<file path="config.mk">
export PLATFORM = asap7
export DESIGN_NAME = unpooling_2x
export DESIGN_NICKNAME = d
export VERILOG_FILES = /design/src/rtl/unpooling_2x.sv
export SDC_FILE = /design/constraint.sdc
export NUM_CORES = 1
export LEC_CHECK = 0
export BUFFER_PORTS_ARGS = -buffer_cell BUFx2_ASAP7_75t_R
export CORE_UTILIZATION = 35
export CORNER = TC
export CTS_CLUSTER_SIZE = 40
export DETAILED_ROUTE_END_ITERATION = 8
export PLACE_DENSITY = 0.49
export SLEW_MARGIN = 10
export SYNTH_ARGS = -nofsm -noshare
export SYNTH_HDL_FRONTEND = slang
export SYNTH_SLANG_ARGS = --single-unit
</file>
<file path="constraint.sdc">
# times in ps, capacitances in fF
create_clock -name clk -period 670 [get_ports clk]
set_input_delay 67 -clock clk [delete_from_list [all_inputs] [get_ports clk]]
set_output_delay 67 -clock clk [all_outputs]
set_load 1 [all_outputs]
</file>
<file path="src/rtl/unpooling_2x.sv">
// 2x2 nearest-neighbour upsampler: every pooled pixel is emitted twice per line and every
// line twice, the second copy of a line being replayed from an internal line buffer.
module unpooling_2x #(
  parameter int unsigned DW   = 16,
  parameter int unsigned IN_W = 16,
  parameter int unsigned IN_H = 16
) (
  input  logic          clk,
  input  logic          rst,
  input  logic          in_valid,
  output logic          in_ready,
  input  logic          frame_start_in,
  input  logic          line_start_in,
  input  logic          frame_end_in,
  input  logic [DW-1:0] sig_layer,
  output logic [DW-1:0] up_layer,
  output logic          valid,
  output logic          frame_start_out,
  output logic          line_start_out,
  output logic          frame_end_out
);

  localparam int unsigned CW = $clog2(IN_W);
  localparam int unsigned RW = (IN_H > 1) ? $clog2(IN_H) : 1;
  localparam logic [CW-1:0] COL_LAST = CW'(IN_W - 1);
  localparam logic [RW-1:0] ROW_LAST = RW'(IN_H - 1);

  typedef enum logic [1:0] {
    S_IDLE   = 2'd0,
    S_FILL   = 2'd1,
    S_REPLAY = 2'd2
  } state_t;

  state_t        state_q, state_d;
  logic [CW-1:0] col_q, col_d;
  logic [RW-1:0] row_q, row_d;
  logic          ph_q, ph_d;
  logic          last_line_q, last_line_d;
  logic [DW-1:0] hold_q, hold_d;
  logic [DW-1:0] up_layer_q, up_layer_d;
  logic          valid_q, valid_d;
  logic          frame_start_out_q, frame_start_out_d;
  logic          line_start_out_q, line_start_out_d;
  logic          frame_end_out_q, frame_end_out_d;

  logic [DW-1:0] line_buf_q [IN_W];
  logic          buf_we;
  logic [CW-1:0] buf_wa;

  logic accept;
  logic col_last;
  logic fill_done;
  logic replay_done;
  logic frame_done;
  logic unused_line_start;

  // Line-start marker is informational only; framing is derived from the counters.
  assign unused_line_start = line_start_in;

  assign in_ready    = (state_q == S_IDLE) || ((state_q == S_FILL) && !ph_q);
  // In IDLE only a frame-start pixel is taken into the pipeline; others are swallowed.
  assign accept      = in_valid && in_ready && ((state_q != S_IDLE) || frame_start_in);
  assign col_last    = (col_q == COL_LAST);
  assign fill_done   = (state_q == S_FILL) && ph_q && col_last;
  assign replay_done = (state_q == S_REPLAY) && ph_q && col_last;
  assign frame_done  = (row_q == ROW_LAST) || last_line_q;

  always_ff @(posedge clk or posedge rst) begin
    if (rst) begin
      state_q <= S_IDLE;
    end else begin
      state_q <= state_d;
    end
  end

  always_ff @(posedge clk or posedge rst) begin
    if (rst) begin
      col_q             <= '0;
      row_q             <= '0;
      ph_q              <= 1'b0;
      last_line_q       <= 1'b0;
      hold_q            <= '0;
      up_layer_q        <= '0;
      valid_q           <= 1'b0;
      frame_start_out_q <= 1'b0;
      line_start_out_q  <= 1'b0;
      frame_end_out_q   <= 1'b0;
    end else begin
      col_q             <= col_d;
      row_q             <= row_d;
      ph_q              <= ph_d;
      last_line_q       <= last_line_d;
      hold_q            <= hold_d;
      up_layer_q        <= up_layer_d;
      valid_q           <= valid_d;
      frame_start_out_q <= frame_start_out_d;
      line_start_out_q  <= line_start_out_d;
      frame_end_out_q   <= frame_end_out_d;
    end
  end

  // Line buffer holds the current input line for the vertical replay; no reset needed.
  always_ff @(posedge clk) begin
    if (buf_we) begin
      line_buf_q[buf_wa] <= sig_layer;
    end
  end

  always_comb begin
    state_d = state_q;
    case (state_q)
      S_IDLE:   if (accept) state_d = S_FILL;
      S_FILL:   if (fill_done) state_d = S_REPLAY;
      S_REPLAY: if (replay_done) state_d = frame_done ? S_IDLE : S_FILL;
      default:  state_d = S_IDLE;
    endcase
  end

  always_comb begin
    col_d             = col_q;
    row_d             = row_q;
    ph_d              = ph_q;
    last_line_d       = last_line_q;
    hold_d            = hold_q;
    up_layer_d        = up_layer_q;
    valid_d           = 1'b0;
    frame_start_out_d = 1'b0;
    line_start_out_d  = 1'b0;
    frame_end_out_d   = 1'b0;
    buf_we            = 1'b0;
    buf_wa            = col_q;
    case (state_q)
      S_IDLE, S_FILL: begin
        if (accept) begin
          buf_we     = 1'b1;
          hold_d     = sig_layer;
          up_layer_d = sig_layer;
          valid_d    = 1'b1;
          ph_d       = 1'b1;
          // A frame start always restarts at col 0 / row 0, abandoning any partial line.
          if (frame_start_in) begin
            buf_wa            = '0;
            col_d             = '0;
            row_d             = '0;
            last_line_d       = frame_end_in;
            frame_start_out_d = 1'b1;
            line_start_out_d  = 1'b1;
          end else begin
            last_line_d      = last_line_q | frame_end_in;
            line_start_out_d = (col_q == '0);
          end
        end else if ((state_q == S_FILL) && ph_q) begin
          up_layer_d = hold_q;
          valid_d    = 1'b1;
          ph_d       = 1'b0;
          col_d      = col_last ? '0 : col_q + CW'(1);
        end
      end
      S_REPLAY: begin
        valid_d          = 1'b1;
        up_layer_d       = line_buf_q[col_q];
        line_start_out_d = (col_q == '0) && !ph_q;
        ph_d             = ~ph_q;
        if (ph_q) begin
          col_d = col_last ? '0 : col_q + CW'(1);
        end
        if (replay_done) begin
          if (frame_done) begin
            row_d           = '0;
            last_line_d     = 1'b0;
            frame_end_out_d = 1'b1;
          end else begin
            row_d = row_q + RW'(1);
          end
        end
      end
      default: begin
        ph_d = 1'b0;
      end
    endcase
  end

  assign up_layer        = up_layer_q;
  assign valid           = valid_q;
  assign frame_start_out = frame_start_out_q;
  assign line_start_out  = line_start_out_q;
  assign frame_end_out   = frame_end_out_q;

endmodule

</file>
==> results of run 1 <==
-- worst max-delay path, stage by stage (launching register included) --
cell         delay, ps
DFFASRHQNx1        103
INVx3               19
NAND2x1             92
OR3x1              111
BUFx3               61
OA21x2              31
-- state kept, by name, summed over array words and instances, names as in the netlist --
| signal | flops |
|---|---|
| line_buf_q | 256 |
| row_q | 4 |
| valid | 1 |
| up_layer | 16 |
| frame_end_out | 1 |
| last_line_q | 1 |
| line_start_out | 1 |
| state_q | 2 |
| col_q | 4 |
| frame_start_out | 1 |
| hold_q | 16 |
| ph_q | 1 |
-- how the worst max path moves through the flow --
| stage | end | start | cells past startpoint |
|---|---|---|---|
| 6_report | line_buf_q[9][5] | col_q[0] | 5 |
| 5_1_grt | line_buf_q[9][5] | col_q[0] | 5 |
| 4_1_cts | line_buf_q[9][2] | col_q[0] | 5 |
| 3_5_place_dp | line_buf_q[9][7] | col_q[0] | 5 |
| 3_3_place_gp | line_buf_q[9][7] | col_q[0] | 5 |
| 2_1_floorplan | line_buf_q[6][11] | state_q[1] | 8 |
-- per-layer routing --
layer  global-route usage [%]  vias up  part of all wire [%]
M1                          -     5096                     -
M2                       20.4     7888                    44
M3                       17.2      510                    49
M4                       1.54       55                   6.0
M5                       1.31        0                   1.7
M6                          0        0                     0
M7                          0        -                     0
-- report_power, final --
group | switching [mW] | internal, mW
registers | 0.153 | 0.908
logic | 0.477 | 0.527
clock network | 0.194 | 0.228
total | 0.824 | 1.66
-- final cells by class --
type                    instances  area, um^2
clock buffers                  29        7.29
inverters                      70        3.12
repair buffers                 66        5.29
clock inverters                 3       0.248
fillers                      2757         365
well taps                     178        5.19
multi-input cells            1005         100
tie cells                      48        2.10
flip-flops and latches        304        92.8
-- cell usage in the layout (no fill, tap or decap), types with 2 or more instances in the layout --
cell and n:
BUFx3 23, AOI221x1 13, INVx1 67, AND4x1 5, NOR2x1 33, TIEHIx1 48
AO22x1 3, OAI21x1 25, OR2x2 11, OA21x2 254, OAI22x1 4, OA22x2 11
AOI21x1 7, BUFx2 45, BUFx16f 16, BUFx8 7, OA211x2 46, AO221x1 20
OR3x1 59, NAND2x1 332, INVx2 2, AND2x2 61, DFFHQNx1 256, BUFx6f 2
AO33x2 16, AO32x1 17, AND3x1 6, INVx3 3, AO21x1 66, OR4x2 2
OR4x1 5, AOI22x1 2, DFFASRHQNx1 48
-- stage by stage --
stage	setup WS, ps	cells
floorplan	374	1553
global placement	231	1671
detailed placement	232	1671
CTS	232	1703
global route	212	1703
finish	228	1703
-- logic make-up after synthesis --
| family | count (synthesis) |
|---|---|
| simple gates | 518 |
| xor+xnor | 1 |
| buf+inv | 196 |
| flops | 304 |
| compound gates | 486 |
| other cells | 1 |
==> results by group, run 1 <==
Clocking
  – TritonCTS Buffers: 18
  – Clock root cell: BUFx8
  – H-tree depth: 1
  – CTS clk-pin slew, worst paths: 16 ps
  – Clock Latency Late Sink: 90 ps
  – CTS tree: built
  – Cts hold-fix bufs: 0
  – Clock buffer depth: 3
  – Clock sink total: 304
  – Post-CTS resize count: 0
  – Setup Buffers After CTS: 0

Synth
  – Simple-Gate Fraction of Synth Area: 22.3%
  – #FFs+latches synth: 304
  – Synth top area cells: DFFHQNx1, NAND2x1, OA21x2, DFFASRHQNx1, BUFx2
  – Synth Area per Inst: 0.137 um^2
  – Area share of xor/xnor cells in the synthesized design: 0.0779%
  – Async set-reset flop share out of synthesis: 15.8%
  – Synth cell count leaders: NAND2x1, DFFHQNx1, OA21x2, BUFx2, INVx1
  – Post-synth top area share: 36.3%
  – Adder and majority cell fraction of the synthesized area: 0%
  – Yosys cell types: 38
  – Main combinational cell family by area after synthesis: compound AO/OA/AOI/OAI gates
  – Synth area leader: DFFHQNx1
  – Synth warn: 1
  – Post-synthesis instance area: 206 um^2
  – Compound-Gate Fraction of Synth Area: 26.2%
  – Sequential fraction of the synthesis area: 45.1%
  – Top-count cell post-synth: NAND2x1
  – Predominant post-synthesis flop cell: DFFHQNx1
  – Post-synthesis cell count: 1506

Outcome
  – Run status: finished, final reports clean

Placed design
  – DP Wirelength: 2.90 mm
  – Final Wtd Congestion: 0.556
  – IO buf count: 41
  – Placed cell areas: 209 um^2

Global routing
  – Vias in the first global route: 11700
  – Pin count of the biggest net entering global routing: 98
  – First-pass GRT wire length: 7.19 mm
  – Grt ovf: 0
  – Overall routing resource usage: 8.36%

Pwr
  – Worst IR drop on VDD: 0.00358 V
  – Pwr dens: 11500 mW/mm^2
  – LEAKAGE: 184 nW
  – Power, Total: 2.49 mW

STA
  – Fmax: 2.26 GHz
  – Finish-stage setup viols: 0
  – Final Max Slew Viols: 0
  – Worst Skew: 9.19 ps
  – Worst-margin pin slew: 282 ps
  – Final Cycle Share: 65.9%
  – Period minus WS final: 442 ps
  – RSZ-0062 raised after global routing: no
  – Final hold slack: 12.9 ps
  – Hold Fails Final Rpt: 0
  – Headroom to the max-slew limit: 11.7%
  – Fin Setup TNS: 0 ps

Routing
  – DRT antenna net count: 0
  – M3 wire len: 2.38 mm
  – Initial DRC Count: 339
  – WL M4: 294 um
  – Via count: 13500
  – M2 WL: 2.14 mm
  – Via-to-Cell Ratio: 7.96
  – Final WL: 4.90 mm
  – Avg WL per Cell: 2.88 um
  – Post-route DRC: 0
  – TritonRoute pass-1 iters: 4

Floorplanning
  – I/O Pins: 43
  – Starting density of the core: 35.4%
  – Core box area: 581 um^2
  – Row cnt: 89
  – Die area: 689 um^2
  – Die Span Y: 26.3 um
  – Die W: 26.3 um

Hold path
  – Depth of the worst hold-timing path: 4
  – Min-delay worst type: primary input to register
  – Hold Crit Start: frame_end_in
  – Worst Hold End: last_line_q

Critical path
  – Crit path max fanout: 19
  – Critical path data required time: 745 ps
  – Critical path class: register to register
  – CP endpoint kind: register
  – Crit path launch type: register
  – Worst R2R End: line_buf_q[9][5]
  – RR Startpoint: col_q[0]
  – CP Data Arrival Time: 517 ps
  – R2r setup slk: 228 ps
  – R2R depth: 5

Final layout
  – Fin area: 216 um^2
  – Area grow syn2layout: 4.93%
  – Layout Nets: 1535
  – ANT cells: 0
  – Final design utilization: 37.2%
  – Share of cells above drive strength 1: 33.3%

Job
  – Max_cap viols: 0
Note: power is estimated with default switching activity, not from simulation.
==> run 2: changes to the inputs <==
--- a/config.mk
+++ b/config.mk
@@ -10,7 +10,7 @@
 export CORNER = TC
 export CTS_CLUSTER_SIZE = 40
 export DETAILED_ROUTE_END_ITERATION = 8
-export PLACE_DENSITY = 0.49
+export PLACE_DENSITY = 0.51
 export SLEW_MARGIN = 10
 export SYNTH_ARGS = -nofsm -noshare
 export SYNTH_HDL_FRONTEND = slang
==> constraint.sdc (replaced) <==
# times in ps, capacitances in fF
create_clock -name clk -period 400 [get_ports clk]
set_input_delay 40 -clock clk [delete_from_list [all_inputs] [get_ports clk]]
set_output_delay 40 -clock clk [all_outputs]
set_load 1 [all_outputs]
==> run 2 against run 1 <==
  * First-iteration DRC count shrank 14%
  * Fmax rose by 23%
  * Clock-buffer cell count unchanged
  * Final cell count is 2.9% higher
  * Sequential share of layout area is 1.1 points lower
  * Via count is 0.53% higher
  * Setup slack worse by 190 ps
  * Sequential power increased by 67%
  * Clock skew increased by 0.11 ps
  * Largest cell class unchanged
  * Highest routed layer unchanged
==> results by group, run 2 (synthesized netlist as in run 1, its figures left out) <==
Final layout
  – Most common cell after layout, fill and taps aside: NAND2x1
  – Share of cells above drive strength 1: 35.4% (+2.1 points)
  – Layout Nets: 1584 (+3.2%)
  – Largest Register: line_buf_q
  – Number of flip-flops in the largest register: 256 (unchanged)
  – ANT cells: 0 (unchanged)
  – Area grow syn2layout: 7.67%
  – Most frequent cells in the layout: NAND2x1, DFFHQNx1, OA21x2
  – Final design utilization: 38.1% (+0.97 points)

Job
  – Max_cap viols: 0 (unchanged)

Routing
  – Via-to-Cell Ratio: 7.77 (-2.3%)
  – DRT antenna net count: 0 (unchanged)
  – Via count: 13600 (+0.53%)
  – Post-route DRC: 0 (unchanged)
  – Avg WL per Cell: 2.76 um (-4.1%)
  – Initial DRC Count: 290 (-14%)
  – Final WL: 4.84 mm (-1.2%)
  – TritonRoute pass-1 iters: 4 (unchanged)

Floorplanning
  – Row cnt: 89 (unchanged)
  – Starting density of the core: 35.4% (unchanged)
  – I/O Pins: 43 (unchanged)
  – Die Span Y: 26.3 um (unchanged)
  – Die area: 689 um^2 (unchanged)
  – Die W: 26.3 um (unchanged)
  – Core box area: 581 um^2 (unchanged)

STA
  – Worst Skew: 9.30 ps (+0.106 ps)
  – Final Max Slew Viols: 0 (unchanged)
  – Final worst slack: 39.7 ps (-188 ps)
  – Hold Fails Final Rpt: 0 (unchanged)
  – Worst-margin pin slew: 160 ps (-122 ps)
  – Final Cycle Share: 90.1% (+24 points)
  – Fmax: 2.78 GHz (+23%)
  – RSZ-0062 raised after global routing: no
  – Period minus WS final: 360 ps (-81.5 ps)
  – Headroom to the max-slew limit: 49.9% (+38 points)
  – Fin Setup TNS: 0 ps (unchanged)
  – Finish-stage setup viols: 0 (unchanged)

Clocking
  – H-tree depth: 1 (unchanged)
  – TritonCTS Buffers: 19 (+1)
  – Post-CTS resize count: 0 (unchanged)
  – Setup Buffers After CTS: 0 (unchanged)
  – CTS clk-pin slew, worst paths: 19 ps (+2 ps)
  – Clock sink total: 304 (unchanged)
  – Clock root cell: BUFx8
  – CTS tree: built
  – Cts hold-fix bufs: 17 (+17)
  – Clock Latency Late Sink: 92 ps (about the same)
  – Clock buffer depth: 3 (unchanged)

Outcome
  – Run status: finished, final reports clean

Global routing
  – First-pass GRT wire length: 7.18 mm (about the same)
  – Overall routing resource usage: 8.27% (-0.091 points)
  – Vias in the first global route: 12100 (+3.0%)
  – Grt ovf: 0 (unchanged)
  – Pin count of the biggest net entering global routing: 71 (-28%)

Placed design
  – Final Wtd Congestion: 0.564 (+1.3%)
  – IO buf count: 41 (unchanged)
  – DP Wirelength: 3.02 mm (+3.9%)
  – Pre-CTS setup slack: 48.7 ps (-184 ps)

Critical path
  – Crit path launch type: register
  – CP endpoint kind: register
  – End of the critical path: line_buf_q[4][9]
  – Delay of the slowest cell on the worst path: 97 ps (-13 ps)
  – Crit-path slowest cell: DFFASRHQNx1
  – Worst path most repeated cell: NAND2x1
  – CP Launch Point: col_q[2]
  – Worst R2R End: line_buf_q[4][9]
  – Crit path max fanout: 32 (+13)
  – Worst path bufs/invs: 3 (+1)
  – RR Startpoint: col_q[2]
  – CP Data Arrival Time: 434 ps (-83 ps)
  – Critical path class: register to register
  – Largest delay contributor family on the critical path: simple AND/OR/NAND/NOR gates
  – R2R depth: 7 (+2)
  – Critical path data required time: 473 ps (-272 ps)
  – Cell breakdown of the critical path: INVx1 -> BUFx3 -> NAND2x1 -> OR5x1 -> BUFx6f -> NAND2x1 -> OA21x2
  – Worst path depth: 7 (+2)
  – R2r setup slk: 40 ps (-188 ps)

Pwr
  – LEAKAGE: 193 nW (+5.0%)
  – Pwr dens: 19100 mW/mm^2 (+66%)
  – Worst IR drop on VDD: 0.00639 V (+78%)
  – Power, Total: 4.24 mW (+71%)

Hold path
  – Min-delay worst type: primary input to register
run 2: how the worst min path moves through the flow:
stage	from	cells after the start	slack (ps)	end
after detailed placement	row_q[3]	1	57	row_q[3]
final	sig_layer[14]	2	5	line_buf_q[2][14]
after global routing	sig_layer[15]	2	2	line_buf_q[7][15]
after CTS	sig_layer[14]	2	0.6	line_buf_q[4][14]
after global placement	row_q[3]	1	56	row_q[3]
after floorplan	sig_layer[0]	1	48	line_buf_q[1][0]
run 2: area by class of cell:
type	count	area, um^2
Fill cell	2704	360
Multi-Input combinational cell	1005	100
Sequential cell	304	92.8
Timing Repair Buffer	114	10.2
Clock buffer	29	7.51
Tap cell	178	5.19
Inverter	70	3.12
Tie cell	48	2.10
Clock inverter	5	0.744
run 2: power by group:
part	switching [mW]	internal, mW	leakage [nW]
Combinational	0.812	0.922	116
Sequential	0.250	1.52	64.8
Clock	0.336	0.399	12.2
run 2: per-layer routing:
| metal | global-route usage, % | wire [um] | share of wire (%) |
|---|---|---|---|
| M2 | 20.3 | 2120 | 44 |
| M3 | 17.1 | 2350 | 49 |
| M4 | 1.30 | 272 | 5.6 |
| M5 | 1.37 | 101 | 2.1 |
| M6 | 0 | 0 | 0 |
| M7 | 0 | 0 | 0 |
run 2: stage by stage:
| stage | instances | hold WS, ps | instance area [um^2] |
|---|---|---|---|
| after floorplan | 1553 | 48.2 | 208 |
| after global placement | 1701 | 56.0 | 212 |
| after detailed placement | 1701 | 56.7 | 212 |
| after CTS | 1752 | 0.612 | 222 |
| after global routing | 1753 | 1.67 | 222 |
| final | 1753 | 5.18 | 222 |
==> run 3: changes to the inputs <==
--- a/config.mk
+++ b/config.mk
@@ -11,6 +11,7 @@
 export CTS_CLUSTER_SIZE = 40
 export DETAILED_ROUTE_END_ITERATION = 8
 export PLACE_DENSITY = 0.51
+export RECOVER_POWER = 50
 export SLEW_MARGIN = 10
 export SYNTH_ARGS = -nofsm -noshare
 export SYNTH_HDL_FRONTEND = slang
==> run 3 against run 2 <==
  * Design area is 0.34% lower
  * Global-route usage stayed put
  * Worst hold slack worse by 1.1 ps
  * Clock skew is 0.93 ps higher
  * Sequential share of layout area is 0.14 points higher
  * Non-clock buffer count stayed put
  * Setup slack worse by 8.0 ps
  * Flip-flop and latch count stayed put
  * Combinational power hardly changed
  * Clock-buffer cell count stayed put
  * Core utilization is 0.13 points lower
  * Critical path depth is 1 lower
  * Critical endpoint is now line_buf_q[2][9]
  * Largest power group unchanged
  * Highest routed layer unchanged
==> results by group, run 3 (synthesized netlist as in run 1, its figures left out) <==
Outcome
  – Run status: finished, final reports clean

Critical path
  – Largest delay contributor family on the critical path: buffers and inverters
  – Delay of the slowest cell on the worst path: 96 ps (about the same)
  – Worst path depth: 6 (-1)
  – Critical path data required time: 475 ps (about the same)
  – Worst path bufs/invs: 3 (unchanged)
  – Crit path max fanout: 22 (-31%)
  – Crit path launch type: register
  – Cell breakdown of the critical path: INVx1 -> BUFx3 -> OR4x1 -> BUFx6f -> NAND2x1 -> OA21x2
  – R2R depth: 6 (-1)
  – Critical path class: register to register
  – CP Data Arrival Time: 443 ps (+9 ps)
  – CP endpoint kind: register
  – Crit-path slowest cell: DFFASRHQNx1

Floorplanning
  – Die area: 689 um^2 (unchanged)
  – Die W: 26.3 um (unchanged)
  – I/O Pins: 43 (unchanged)
  – Row cnt: 89 (unchanged)
  – Core box area: 581 um^2 (unchanged)
  – Die Span Y: 26.3 um (unchanged)
  – Starting density of the core: 35.4% (unchanged)

Clocking
  – TritonCTS Buffers: 19 (unchanged)
  – CTS clk-pin slew, worst paths: 19 ps (about the same)
  – Clock sink total: 304 (unchanged)
  – Clock root cell: BUFx8
  – Clock buffer depth: 3 (unchanged)
  – Clock Latency Late Sink: 92 ps (about the same)
  – Post-CTS resize count: 0 (unchanged)
  – H-tree depth: 1 (unchanged)
  – CTS tree: built

STA
  – RSZ-0062 raised after global routing: no
  – Worst-margin pin slew: 296 ps (+136 ps)
  – Final hold slack: 4.06 ps (-1.12 ps)
  – Final Cycle Share: 92.1% (+2.0 points)
  – Worst Skew: 10.2 ps (+0.930 ps)
  – Final Max Slew Viols: 0 (unchanged)
  – Headroom to the max-slew limit: 7.38% (-42 points)
  – Hold Fails Final Rpt: 0 (unchanged)
  – Period minus WS final: 368 ps (+8.00 ps)
  – Fin Setup TNS: 0 ps (unchanged)
  – Fmax: 2.72 GHz (-2.2%)
  – Finish-stage setup viols: 0 (unchanged)

Final layout
  – Largest Register: line_buf_q
  – Layout Nets: 1584 (unchanged)
  – Most frequent cells in the layout: NAND2x1, DFFHQNx1, OA21x2
  – Most common cell after layout, fill and taps aside: NAND2x1
  – ANT cells: 0 (unchanged)
  – Area grow syn2layout: 7.30%
  – Share of cells above drive strength 1: 35.2% (-0.19 points)
  – Fillcell total: 2727 (+0.85%)
  – Number of flip-flops in the largest register: 256 (unchanged)

Global routing
  – Vias in the first global route: 12100 (unchanged)
  – First-pass GRT wire length: 7.18 mm (unchanged)
  – Overall routing resource usage: 8.27% (unchanged)
  – Grt ovf: 0 (unchanged)
  – Pin count of the biggest net entering global routing: 71 (unchanged)

Routing
  – M2 WL: 2.13 mm (+0.47%)
  – Final WL: 4.83 mm (about the same)
  – WL M4: 263 um (-3.3%)
  – DRT antenna net count: 0 (unchanged)
  – Initial DRC Count: 272 (-6.2%)
  – Via count: 13600 (-0.21%)
  – Post-route DRC: 0 (unchanged)
  – Via-to-Cell Ratio: 7.75 (-0.21%)
  – TritonRoute pass-1 iters: 4 (unchanged)
  – Avg WL per Cell: 2.76 um (about the same)
  – M3 wire len: 2.37 mm (+0.81%)

Placed design
  – Final Wtd Congestion: 0.564 (unchanged)
  – IO buf count: 41 (unchanged)
  – DP Wirelength: 3.02 mm (unchanged)

Pwr
  – Power, Total: 4.23 mW (-0.25%)
  – Worst IR drop on VDD: 0.00638 V (-0.22%)
  – LEAKAGE: 191 nW (-1.0%)
  – Pwr dens: 19200 mW/mm^2 (about the same)

Job
  – Max_cap viols: 0 (unchanged)

Hold path
  – Depth of the worst hold-timing path: 2 (unchanged)
  – Min-delay worst type: primary input to register
==> run 3: power breakdown <==
group | switching [mW] | total [mW] | internal, mW
Clock | 0.337 | 0.736 | 0.399
Sequential | 0.249 | 1.77 | 1.52
Combinational | 0.812 | 1.72 | 0.912
Total | 1.40 | 4.23 | 2.83
==> run 3: layer usage <==
layer / track usage [%] / share of wire, % / up-vias
M7: 0 / 0 / -
M1: - / - / 5195
M2: 20.3 / 44 / 7865
M5: 1.37 / 1.6 / 0
M6: 0 / 0 / 0
M4: 1.30 / 5.4 / 53
M3: 17.1 / 49 / 479
==> run 3: worst paths after layout <==
path | startpoint | slack (ps) | end
worst max-delay path | col_q[2] | 32 | line_buf_q[2][9]
worst min-delay path | sig_layer[14] | 4 | line_buf_q[2][14]
worst max register to register | col_q[2] | 32 | line_buf_q[2][9]
worst min register to register | row_q[3] | 56 | row_q[3]
max in group asynchronous | rst | 198 | up_layer[2]
min in group asynchronous | rst | 53 | row_q[1]
==> run 3: worst register-to-register path: stages, from the launching register on <==
cell and delay, ps:
DFFASRHQNx1 96, INVx1 25, BUFx3 37, OR4x1 90, BUFx6f 52, NAND2x1 29, OA21x2 23
==> run 3: area by class of cell <==
cell class | instances | area [um^2] | share of cell area [%]
clock inverters | 5 | 0.744 | 0.337
inverters | 70 | 3.11 | 1.41
clock buffers | 29 | 7.51 | 3.40
well taps | 178 | 5.19 | 2.35
repair buffers | 114 | 9.67 | 4.37
multi-input cells | 1005 | 99.8 | 45.2
flip-flops and latches | 304 | 92.8 | 42.0
tie cells | 48 | 2.10 | 0.950
==> run 3: through the flow <==
step	area [um^2]	setup slack (ps)	std cells	utilization (%)
5_1_grt	221	18.0	1753	38.0
2_1_floorplan	208	104	1553	-
6_report	221	31.7	1753	38.0
3_5_place_dp	212	48.7	1701	36.5
4_1_cts	222	48.6	1752	38.1
3_3_place_gp	212	49.0	1701	36.5
==> run 3: timing repair <==
item	in CTS	in global routing
setup buffers	0	0
hold endpoints to repair	99	4
hold buffers	17	1
